File: config.mk
export PLATFORM = ihp-sg13g2
export DESIGN_NAME = stack_ctrl
export DESIGN_NICKNAME = d
export VERILOG_FILES = /design/src/rtl/stack_ctrl.sv
export SDC_FILE = /design/constraint.sdc
export NUM_CORES = 1
export LEC_CHECK = 0
export BUFFER_PORTS_ARGS = -buffer_cell sg13g2_buf_2
export CORE_MARGIN = 20
export CORE_UTILIZATION = 60
export DETAILED_ROUTE_END_ITERATION = 6
export PLACE_DENSITY = 0.81
export RECOVER_POWER = 50
export SYNTH_ARGS = -nofsm -noshare
export SYNTH_HDL_FRONTEND = slang
export SYNTH_SLANG_ARGS = --single-unit
File: constraint.sdc
create_clock -name clk -period 1.8 [get_ports clk]
set_clock_uncertainty 0.2 [all_clocks]
set_input_delay 0.09 -clock clk [delete_from_list [all_inputs] [get_ports clk]]
set_output_delay 0.09 -clock clk [all_outputs]
set_load 0.01 [all_outputs]
File: src/rtl/stack_ctrl.sv
// LIFO stack with registered top-of-stack, register-array body, occupancy tracking,
// sticky error flags, a combinational deep-read port and selectable full/empty policy.
module stack_ctrl #(
    parameter int WIDTH = 32,
    parameter int DEPTH = 4,
    parameter int WRAP  = 0
) (
    input  logic             clk,
    input  logic             resetq,
    input  logic             push,
    input  logic             pop,
    input  logic [WIDTH-1:0] wd,
    output logic [WIDTH-1:0] tos,
    output logic [WIDTH-1:0] nos,
    input  logic [DEPTH-1:0] pick_idx,
    output logic [WIDTH-1:0] pick_data,
    output logic [DEPTH:0]   count,
    output logic             empty,
    output logic             full,
    output logic             overflow,
    output logic             underflow,
    input  logic             clr_err
);

    localparam int             CAP  = 2 ** DEPTH;
    localparam logic [DEPTH:0] CAPV = (DEPTH + 1)'(CAP);

    logic [WIDTH-1:0] store [CAP];
    logic [DEPTH-1:0] sp, sp_n, sp_m1, pick_addr;
    logic [DEPTH:0]   count_n;
    logic [WIDTH-1:0] tos_n;
    logic             ovf_n, unf_n, store_we;

    assign sp_m1     = sp - DEPTH'(1);
    assign pick_addr = sp - pick_idx;
    assign empty     = (count == '0);
    assign full      = (count == CAPV);
    assign nos       = store[sp_m1];
    assign pick_data = (pick_idx == '0) ? tos : store[pick_addr];

    always_comb begin
        sp_n     = sp;
        count_n  = count;
        tos_n    = tos;
        store_we = 1'b0;
        // clear first so an error raised in the same cycle overrides it
        ovf_n    = overflow & ~clr_err;
        unf_n    = underflow & ~clr_err;
        case ({push, pop})
            2'b10: begin
                if (!full) begin
                    store_we = !empty;
                    tos_n    = wd;
                    sp_n     = sp + DEPTH'(1);
                    count_n  = count + (DEPTH + 1)'(1);
                end else begin
                    ovf_n = 1'b1;
                    if (WRAP != 0) begin
                        store_we = 1'b1;
                        tos_n    = wd;
                        sp_n     = sp + DEPTH'(1);
                    end
                end
            end
            2'b01: begin
                if (!empty) begin
                    tos_n   = store[sp_m1];
                    sp_n    = sp_m1;
                    count_n = count - (DEPTH + 1)'(1);
                end else begin
                    unf_n = 1'b1;
                    if (WRAP != 0) begin
                        tos_n = store[sp_m1];
                        sp_n  = sp_m1;
                    end
                end
            end
            2'b11: begin
                if (!empty) tos_n = wd;
                else        unf_n = 1'b1;
            end
            default: ;
        endcase
    end

    always_ff @(posedge clk or posedge resetq) begin
        if (resetq) begin
            tos       <= '0;
            sp        <= '0;
            count     <= '0;
            overflow  <= 1'b0;
            underflow <= 1'b0;
        end else begin
            tos       <= tos_n;
            sp        <= sp_n;
            count     <= count_n;
            overflow  <= ovf_n;
            underflow <= unf_n;
        end
    end

    // body storage is deliberately left unreset
    always_ff @(posedge clk) begin
        if (store_we) store[sp] <= tos;
    end

endmodule

[After elaboration in Yosys (flattened, before gate mapping)]
Memory sizes are Yosys's and may differ from the RTL's.
Index checks and enable logic that the tools add are counted.
Word-level totals
  memories: 1
  bits in registers: 43
  logic and storage cells: 48
  RAM bits: 512
Cells by class
  mux-type cells: 19
  reductions and logical operators: 8
  add/sub/neg operators: 5
  bitwise gates (word level): 3
  equality and inequality tests: 7
Memory list
  store: words 16, width 32, rd ports 2, clocked after memory_dff 0, write ports 1, line 28  | logic [WIDTH-1:0] store [CAP];
Operator list (count)
  $mux W32: 4
  $pmux W32 S3: 1
  $mux W5: 2
  $pmux W5 S2: 1
  $mux W1: 8
  $mux W4: 2
  $pmux W4 S2: 1
  $ne A2 B2 Y1 const B: 3
  $add A5 B1 Y5 const B: 1
  $eq A5 B5 Y1 const B: 1
  $logic_not A5 Y1: 1
  $sub A5 B1 Y5 const B: 1
  $add A4 B1 Y4 const B: 1
  $eq A2 B2 Y1 const B: 2
  $logic_not A4 Y1: 1
  $reduce_and A4 Y1: 1
  $sub A4 B1 Y4 const B: 1
  $sub A4 B4 Y4: 1
  $reduce_and A3 Y1: 1
  $reduce_bool A3 Y1: 1
  $and A1 B1 Y1: 2
  $eq A2 B1 Y1 const B: 1
  $reduce_bool A2 Y1: 1
  $reduce_or A2 Y1: 1
  2 further kinds: 2

[Logic depth before layout (Yosys ltp)]
Gate-level depths: netlist of run 1.
  depth in word-level cells: 6
  depth in mapped cells: 11
  mapped depth without buffers: 6

[Least setup slack after synthesis of run 1]
OpenSTA, ideal clock, no wires.
  path kind: register to register
  start point: register sp[1]
  end point: register tos[12]
  cell stages (with the launch flop): 9
  buffers on the path: 4
  setup slack: 237 ps
  clock period less this slack: 1563 ps
  data arrival time: 1237 ps
  library setup time: 126 ps
  path through: dfrbpq_1 > buf_16 > buf_16 > buf_8 > buf_2 > mux4_1 > mux4_1 > nand2_2 > a22oi_1
Between the ends
  word-level cells in the longest chain between the ends: 4
Ends and longest elaborated chain
  start: declaration: line 29  | logic [DEPTH-1:0] sp, sp_n, sp_m1, pick_addr;
  start signal: assignment: line 95  | sp <= sp_n;
  $sub A4 B1 Y4: line 34  | assign sp_m1 = sp - DEPTH'(1);
  $mem_v2 Z16 W32
  via nos[12]: line 14  | output logic [WIDTH-1:0] nos,
  $mux W32: line 66  | if (!empty) begin
  $pmux W32 S3: line 49  | case ({push, pop})
  end signal: assignment: line 94  | tos <= tos_n;
  end: declaration: line 13  | output logic [WIDTH-1:0] tos,
The timed path passes the listed nets, and every way through them passes these cells. The select of a mux whose other input is x is not followed.
A chain may end at the register's enable or synchronous reset.

[Final worst setup path of run 1]
  start point: register sp[0]
  end point: output pick_data[22]
Between the ends
  word-level cells in the longest chain between the ends: 3
Ends and longest elaborated chain
  $sub A4 B4 Y4: line 35  | assign pick_addr = sp - pick_idx;
  $mem_v2 Z16 W32
  $mux W32: line 39  | assign pick_data = (pick_idx == '0) ? tos : store[pick_addr];
  end: declaration: line 16  | output logic [WIDTH-1:0] pick_data,
No other way between the ends.

==> results.cfg, run 1 <==
[sta]
rsz0062_at_grt = true
relSlewSlack_pct = 82.2
report.final.setup_viol = 526
maxSlewViolCount = 0
finalCriticalPeriod_ns = 2.15
finalCritPeriodShare_pct = 119
fin_setup_tns_ns = -57.54
max_freq_ghz = 0.466
tightestPinTransition_ns = 0.447
timing.final.hold_violations = 0
worst_slack_ns = -0.347
drv_fanout = 1

[synth]
ys_ff_latch = 555
synth_warnings = 1
avgSynthCellArea_um2 = 26.9
ys.flop_type = dfrbpq_1
ys_seq_area_share_pct = 48.6
ys_types = 37
synth_area_mm2 = 0.0559
syn_inst = 2079

[grt]
grt_usage_pct = 13.1
grt_pass1_vias = 21500
grt_max_degree = 17
antenna_found_initial = 0
grt-ovfl-total = 0
grt_pass1_wl_um = 178000

[route]
vias_per_cell = 6.81
drc = 0
totalWireLength_um = 124000
ant_nets = 0
drtIter0Drc = 1393
dr.pass1.iters = 5
vias = 21100
wl_per_cell_um = 40.0

[setup_path]
crit_fanout = 8
cp_data_arrival_time_ns = 1.86
r2r-start = count[2]$_DFFE_PP0P_
critical_path_class = reg -> out
startpoint_type = flop
cp_data_required_time_ns = 1.51
worstSetupEndpointType = output pin
r2r_end = store[9][18]$_DFFE_PP_
r2r_slack_ns = -0.21
r2r_cells = 8

[floorplanning]
die-width_um = 345
ios = 146
die_height_um = 345
coreArea_mm2 = 0.0922
initial_utilization_pct = 60.7
row_count = 80
nWellTaps = 0
design.die.area_mm2 = 0.119

[placed_design]
pre_cts_ws_ns = -0.207
dp_cells = 2874
hpwl_um = 88300
gp_congestion = 0.491
port_buffers = 145

[clock_network]
clock_latency_ns = 0.35
clock_path_buffers = 3
clock_sinks = 555
h-tree-depth = 4
cts_buffers = 87
cts-root-buf = buf_16
clkSlewWorstSetupHoldPaths_ns = 0.02
cts_tree = built

[worst_hold_path]
worstHoldPathCells = 1
worstHoldStart = count[4]$_DFFE_PP0P_
hold_class = reg -> reg
hold_end = count[4]$_DFFE_PP0P_

[status]
violations = max-fanout violations, negative setup slack
status = finished with violations

[finish]
final_cell_mix = mux2_1 (650), dfrbpq_1 (552), tiehi (512), mux4_1 (251), buf_1 (233)
fin_nets = 3130
drive_gt1_share_pct = 17.6
layout_commonest_cell = mux2_1
area_growth_pct = 23.8
antenna_cells = 0
stdcell_count = 3098

[power]
powerDensity_mw_per_mm2 = 994
p_leak_uw = 2.11
ir_worst_vdd_v = 0.0156

[flow_run]
drv_cap = 0
-- state kept, by name, summed over array words and instances (netlist names) --
signal	flops
count	5
overflow	1
sp	4
store	512
tos	32
underflow	1
-- report_power, final --
group / internal [µW] / switching [µW]
clock network: 7900 / 3880
registers: 24100 / 3090
logic: 18300 / 11600
total: 50300 / 18500
-- metal layers --
| layer | GRT usage, % | routed length (µm) |
|---|---|---|
| Metal2 | 32.4 | 64800 |
| Metal3 | 20.7 | 53500 |
| Metal4 | 0.544 | 5560 |
| Metal5 | 0 | 58 |
-- how the worst max path moves through the flow --
stage | from | slack (ns) | endpoint | depth (start not counted)
floorplan | sp[1]$_DFFE_PP0P_ | 0.24 | tos[12]$_DFFE_PP0P_ | 8
global placement | sp[0]$_DFFE_PP0P_ | -0.14 | pick_data[19] | 9
detailed placement | sp[0]$_DFFE_PP0P_ | -0.21 | pick_data[19] | 9
CTS | sp[1]$_DFFE_PP0P_ | -0.32 | pick_data[30] | 10
global route | sp[0]$_DFFE_PP0P_ | -0.46 | pick_data[22] | 9
finish | sp[0]$_DFFE_PP0P_ | -0.35 | pick_data[22] | 9
-- metrics by stage --
stage / util (%) / power, µW / cell area, µm² / hold WS (ns)
after floorplan: - / 45800 / 59600 / 0.0126
after global placement: 67.2 / 52400 / 62000 / 0.0822
after detailed placement: 67.2 / 53200 / 62000 / 0.0862
after CTS: 74.2 / 67000 / 68400 / 0.0672
after global routing: 75.1 / 71000 / 69300 / 0.0796
final: 75.1 / 68800 / 69300 / 0.119
-- critical path, stage by stage, from the launching register on --
cell and delay [ns]:
dfrbpq_2 0.21, xor2_1 0.15, buf_2 0.13, buf_8 0.09, buf_16 0.08, mux2_1 0.17
mux4_1 0.21, a22oi_1 0.10, nand3_1 0.22, buf_2 0.16
-- logic make-up (layout without fill, tap and decap cells) --
kind of cell    count (synthesis)  in the layout  synth area share [%]
xor+xnor                       19             19                 0.493
simple gates                  201            201                  3.16
buf+inv                       284            792                  7.37
compound gates                118            118                  2.17
other cells                     1            512                0.0130
mux                           901            901                  38.2
flops                         555            555                  48.6
-- cell usage after synthesis (7+ instances only) --
| library cell | count | area, µm² |
|---|---|---|
| a21oi_1 | 43 | 390 |
| a22oi_1 | 63 | 683 |
| buf_1 | 41 | 298 |
| buf_16 | 8 | 363 |
| buf_2 | 71 | 644 |
| buf_4 | 42 | 610 |
| buf_8 | 85 | 2000 |
| dfrbpq_1 | 555 | 27200 |
| inv_1 | 37 | 201 |
| mux2_1 | 650 | 11800 |
| mux4_1 | 251 | 9560 |
| nand2_1 | 79 | 573 |
| nand2_2 | 23 | 250 |
| nand2b_1 | 7 | 63.5 |
| nand3_1 | 33 | 299 |
| nor2_1 | 19 | 138 |
| nor2b_1 | 7 | 63.5 |
| xnor2_1 | 13 | 189 |
-- cell type report --
class / instances / area (µm²)
multi-input cells: 1239 / 24700
tie cells: 512 / 3720
flip-flops and latches: 555 / 27200
clock buffers: 98 / 4450
fillers: 3244 / 22900
inverters: 37 / 201
repair buffers: 657 / 8990
-- what timing repair did --
item	CTS	global route
gates resized for setup	153	81
endpoints found under the setup margin	158	204
setup buffers	28	63
endpoints found under the hold margin	39	0
hold buffers	38	0
pin swaps	36	33
(Power assumes the default switching activity.)
==> run 2: changes to the inputs <==
--- a/config.mk
+++ b/config.mk
@@ -11,6 +11,7 @@
 export DETAILED_ROUTE_END_ITERATION = 6
 export PLACE_DENSITY = 0.81
 export RECOVER_POWER = 50
+export SETUP_SLACK_MARGIN = 0.02
 export SYNTH_ARGS = -nofsm -noshare
 export SYNTH_HDL_FRONTEND = slang
 export SYNTH_SLANG_ARGS = --single-unit
==> results.cfg, run 2 (synthesis gave the netlist of run 1 again) <==
[status]
status = finished with violations
violations = max-fanout violations, negative setup slack

[setup_path]
cp_data_arrival_time_ns = 1.86
worstSetupEndpointType = output pin
crit_fanout = 7
max_stage_delay_ns = 0.22
startpoint_type = flop
crit_path_frequent_cell = buf_2
critical_path_class = reg -> out
crit_path_cell_trace = nand2b_2 -> buf_1 -> xnor2_1 -> buf_8 -> buf_2 -> mux4_1 -> a22oi_1 -> nand3_1 -> buf_2
crit_path_top_delay_cell = mux4_1
cp_data_required_time_ns = 1.51

[placed_design]
hpwl_um = 88300
port_buffers = 145
dp_cells = 2874
gp_congestion = 0.491
placed_cell_area_mm2 = 0.0620

[sta]
drv_fanout = 1
fin_setup_tns_ns = -56.16
finalCriticalPeriod_ns = 2.15
max_freq_ghz = 0.465
report.final.setup_viol = 536
relSlewSlack_pct = 82.9
worst_slack_ns = -0.351
finalCritPeriodShare_pct = 120
timing.final.hold_violations = 0
tightestPinTransition_ns = 0.429
rsz0062_at_grt = true
maxSlewViolCount = 0

[grt]
grt_max_degree = 17
grt-ovfl-total = 0
grt_usage_pct = 13.1
grt_pass1_vias = 21500
grt_pass1_wl_um = 178000
antenna_found_initial = 0

[finish]
layout_commonest_cell = mux2_1
stdcell_count = 3099
final_cell_mix = mux2_1 (650), dfrbpq_1 (551), tiehi (512), mux4_1 (251), buf_1 (227)
drive_gt1_share_pct = 18.0
antenna_cells = 0
largest_reg_flops = 512
stdcell_area_mm2 = 0.0694
area_growth_pct = 24.1
n_fill_cell = 3230
reg_top3 = store: 512 flops, tos: 32 flops, count: 5 flops
largest-register = store
fin_nets = 3131

[floorplanning]
row_count = 80
initial_utilization_pct = 60.7
die-width_um = 345
coreArea_mm2 = 0.0922
die_height_um = 345
ios = 146
design.die.area_mm2 = 0.119
nWellTaps = 0

[clock_network]
cts_tree = built
cts_buffers = 87
clock_sinks = 555
clkSlewWorstSetupHoldPaths_ns = 0.02
cts-root-buf = buf_16
clock_path_buffers = 3
h-tree-depth = 4
clock_latency_ns = 0.35

[route]
vias_per_cell = 6.80
totalWireLength_um = 125000
drtIter0Drc = 1386
ant_nets = 0
drc = 0
wl_per_cell_um = 40.2
dr.pass1.iters = 5
vias = 21100

[power]
power.total_uw = 69000
powerDensity_mw_per_mm2 = 993
p_leak_uw = 2.11
ir_worst_vdd_v = 0.0165

[worst_hold_path]
hold_class = reg -> reg

[flow_run]
drv_cap = 0
-- run 2: changes by cell type in the layout (fill, tap and decap cells not counted), moves of 2 or more --
cell    delta
nor2_1     -2
buf_8      +8
buf_1      -6
nor2_2     +2
-- run 2: repair_timing --
item	4_1_cts	5_1_grt
resized for setup	153	99
hold buffers	37	0
pin swaps	38	36
setup buffers	28	64
endpoints found under the hold margin	39	0
endpoints found under the setup margin	203	256
-- run 2: worst max-delay path, delay by kind of cell, from the launching register on --
family                    cells  cell delay, ns
and+or+nand+nor               2            0.37
DFF                           1            0.21
muxes                         1            0.22
AOI/OAI and AO/OA             1            0.08
xor gates and xnor gates      1            0.14
buffers and inverters         4            0.51
-- run 2: cell type report --
cell class              instances  area [µm²]  area share, %
clock buffers                  98        4450           6.40
inverters                      37         203          0.293
multi-input cells            1239       24700           35.6
flip-flops and latches        555       27200           39.2
tie cells                     512        3720           5.35
repair buffers                658        9130           13.1
-- run 2: path summary, 6_finish.rpt --
kind / from / end / slack [ns] / depth (start not counted)
setup / recovery: sp[0]$_DFFE_PP0P_ / pick_data[19] / -0.35 / 9
hold / removal: count[3]$_DFFE_PP0P_ / count[3]$_DFFE_PP0P_ / 0.11 / 1
setup reg to reg: sp[0]$_DFFE_PP0P_ / tos[23]$_DFFE_PP0P_ / -0.20 / 15
hold reg to reg: count[3]$_DFFE_PP0P_ / count[3]$_DFFE_PP0P_ / 0.11 / 1
max in group asynchronous: resetq / tos[26]$_DFFE_PP0P_ / 0.80 / 3
min in group asynchronous: resetq / tos[22]$_DFFE_PP0P_ / 0.15 / 2
-- run 2: through the flow --
step           hold slack [ns]  worst slack, ns  utilization, %
2_1_floorplan           0.0126            0.237               -
3_3_place_gp            0.0822           -0.136            67.2
3_5_place_dp            0.0862           -0.207            67.2
4_1_cts                 0.0672           -0.315            74.1
5_1_grt                 0.0796           -0.461            75.3
6_report                 0.105           -0.351            75.3
-- run 2: power by group --
part           internal (µW)  switching (µW)
sequential             24100            3110
clock                   7900            3880
combinational          18400           11600
total                  50300           18600
-- run 2: metal layers --
layer / wire (µm) / up-vias / GRT usage (%)
Metal3: 53500 / 672 / 20.7
Metal1: - / 10000 / -
Metal5: 8 / - / 0
Metal2: 66000 / 10400 / 32.4
Metal4: 5200 / 3 / 0.523
==> run 3: changes to the inputs <==
--- a/config.mk
+++ b/config.mk
@@ -15,3 +15,4 @@
 export SYNTH_ARGS = -nofsm -noshare
 export SYNTH_HDL_FRONTEND = slang
 export SYNTH_SLANG_ARGS = --single-unit
+export TNS_END_PERCENT = 20
==> constraint.sdc (replaced) <==
create_clock -name clk -period 2.3 [get_ports clk]
set_clock_uncertainty 0.2 [all_clocks]
set_input_delay 0.115 -clock clk [delete_from_list [all_inputs] [get_ports clk]]
set_output_delay 0.115 -clock clk [all_outputs]
set_load 0.01 [all_outputs]
==> results.cfg, run 3 (synthesis gave the netlist of run 1 again) <==
[route]
drc = 0
ant_nets = 0
vias_per_cell = 6.74
totalWireLength_um = 117000
dr.pass1.iters = 5
vias = 20200
drtIter0Drc = 1197
wl_per_cell_um = 39.1

[status]
violations = max-fanout violations
status = finished with violations

[sta]
timing.hold.ws_ns = 0.101
maxSlewViolCount = 0
worst_slack_ns = 0.0752
max_freq_ghz = 0.449
relSlewSlack_pct = 78.0
tightestPinTransition_ns = 0.551
rsz0062_at_grt = true
timing.final.hold_violations = 0
report.final.setup_viol = 0
drv_fanout = 1
finalCriticalPeriod_ns = 2.22
finalCritPeriodShare_pct = 96.7

[finish]
drive_gt1_share_pct = 13.7
largest_reg_flops = 512
final_cell_mix = mux2_1 (650), dfrbpq_1 (553), tiehi (512), mux4_1 (251), buf_1 (241)
fin_nets = 3022
layout_commonest_cell = mux2_1
stdcell_count = 2990
largest-register = store
reg_top3 = store: 512 flops, tos: 32 flops, count: 5 flops
antenna_cells = 0
area_growth_pct = 16.9
final_core_util_pct = 70.9

[floorplanning]
coreArea_mm2 = 0.0922
initial_utilization_pct = 60.7
die_height_um = 345
die-width_um = 345
row_count = 80
design.die.area_mm2 = 0.119
nWellTaps = 0
ios = 146

[power]
power_frac_comb_pct = 39.6
ir_worst_vdd_v = 0.0143
power_frac_seq_pct = 42.2
powerDensity_mw_per_mm2 = 770
p_int_uw = 36800
power.switching_uw = 13600
pwr-share-clk_pct = 18.2
p_leak_uw = 2.21
sw_frac_of_total_pct = 27.0

[setup_path]
crit_path_frequent_cell = buf_2
crit_path_top_delay_cell = nand3_1
r2r_slack_ns = 0.10
r2r-start = count[0]$_DFFE_PP0P_
worstSetupEndpointType = output pin
cp_data_required_time_ns = 1.99
max_stage_delay_ns = 0.25
critical_path_class = reg -> out
crit_fanout = 6
critPathLaunch = sp[0]$_DFFE_PP0P_
cp_data_arrival_time_ns = 1.91
startpoint_type = flop
crit_path_cell_trace = nand2b_2 -> a21oi_1 -> xor2_1 -> buf_8 -> buf_2 -> mux4_1 -> a22oi_1 -> nand3_1 -> buf_2

[placed_design]
gp_congestion = 0.491
pre_cts_ws_ns = 0.000239
hpwl_um = 86900
port_buffers = 145
dp_cells = 2832

[grt]
grt_pass1_wl_um = 172000
grt_usage_pct = 12.7
grt-ovfl-total = 0
antenna_found_initial = 0
grt_max_degree = 17
grt_pass1_vias = 21000

[clock_network]
clock_sinks = 555
cts-root-buf = buf_16
clkSlewWorstSetupHoldPaths_ns = 0.02
cts_buffers = 87
clock_path_buffers = 3
h-tree-depth = 4
cts_tree = built
clock_latency_ns = 0.34

[worst_hold_path]
worstHoldStart = overflow$_DFF_PP0_
hold_class = reg -> reg

[flow_run]
drv_cap = 0
-- run 3: power by group through the flow --
stage	logic, µW	clock network [µW]	registers (µW)
after floorplan	15600	0	20200
after global placement	18900	0	21000
after detailed placement	19300	0	21200
after CTS	19700	9170	21200
after global routing	21100	9520	21600
final	19900	9160	21200
-- run 3: worst paths after layout --
path,endpoint,depth (start not counted)
max,pick_data[22],9
min,overflow$_DFF_PP0_,2
max reg2reg,store[6][13]$_DFFE_PP_,7
min reg2reg,overflow$_DFF_PP0_,2
max in group asynchronous,sp[1]$_DFFE_PP0P_,4
min in group asynchronous,tos[13]$_DFFE_PP0P_,2
-- run 3: layout make-up --
class / instances / area (µm²)
sequential: 555 / 27200
fill: 3643 / 26800
multi-input combinational: 1239 / 24600
timing repair buffer: 549 / 5190
clock buffer: 98 / 4450
tie: 512 / 3720
inverter: 37 / 201
-- run 3: worst max-delay path, delay by kind of cell, from the launching register on --
| family | cells | cell delay (ns) |
|---|---|---|
| buf+inv | 3 | 0.43 |
| simple gates | 2 | 0.38 |
| flops | 1 | 0.21 |
| compound gates | 2 | 0.17 |
| mux | 1 | 0.15 |
| xor+xnor | 1 | 0.22 |
-- run 3: per-stage QoR --
| step | total power [µW] | TNS (ns) | cell area, µm² |
|---|---|---|---|
| CTS | 50000 | -0.0108 | 65200 |
| global route | 52200 | -0.194 | 65400 |
| detailed placement | 40500 | 0 | 59900 |
| floorplan | 35800 | 0 | 59600 |
| global placement | 39900 | 0 | 59900 |
| finish | 50300 | 0 | 65400 |
-- run 3: timing repair --
item	in CTS	in global routing
setup endpoints to repair	58	62
pin swaps	4	15
resized for setup	57	42
hold endpoints to repair	39	0
cloned	0	0
setup buffers	7	16
hold buffers	37	0
-- run 3: per-layer routing --
metal / vias to the layer above / wire (µm) / track usage, %
Metal1: 9814 / - / -
Metal4: 16 / 3710 / 0.527
Metal5: - / 540 / 0.205
Metal3: 555 / 52300 / 20.4
Metal2: 9765 / 60400 / 30.5
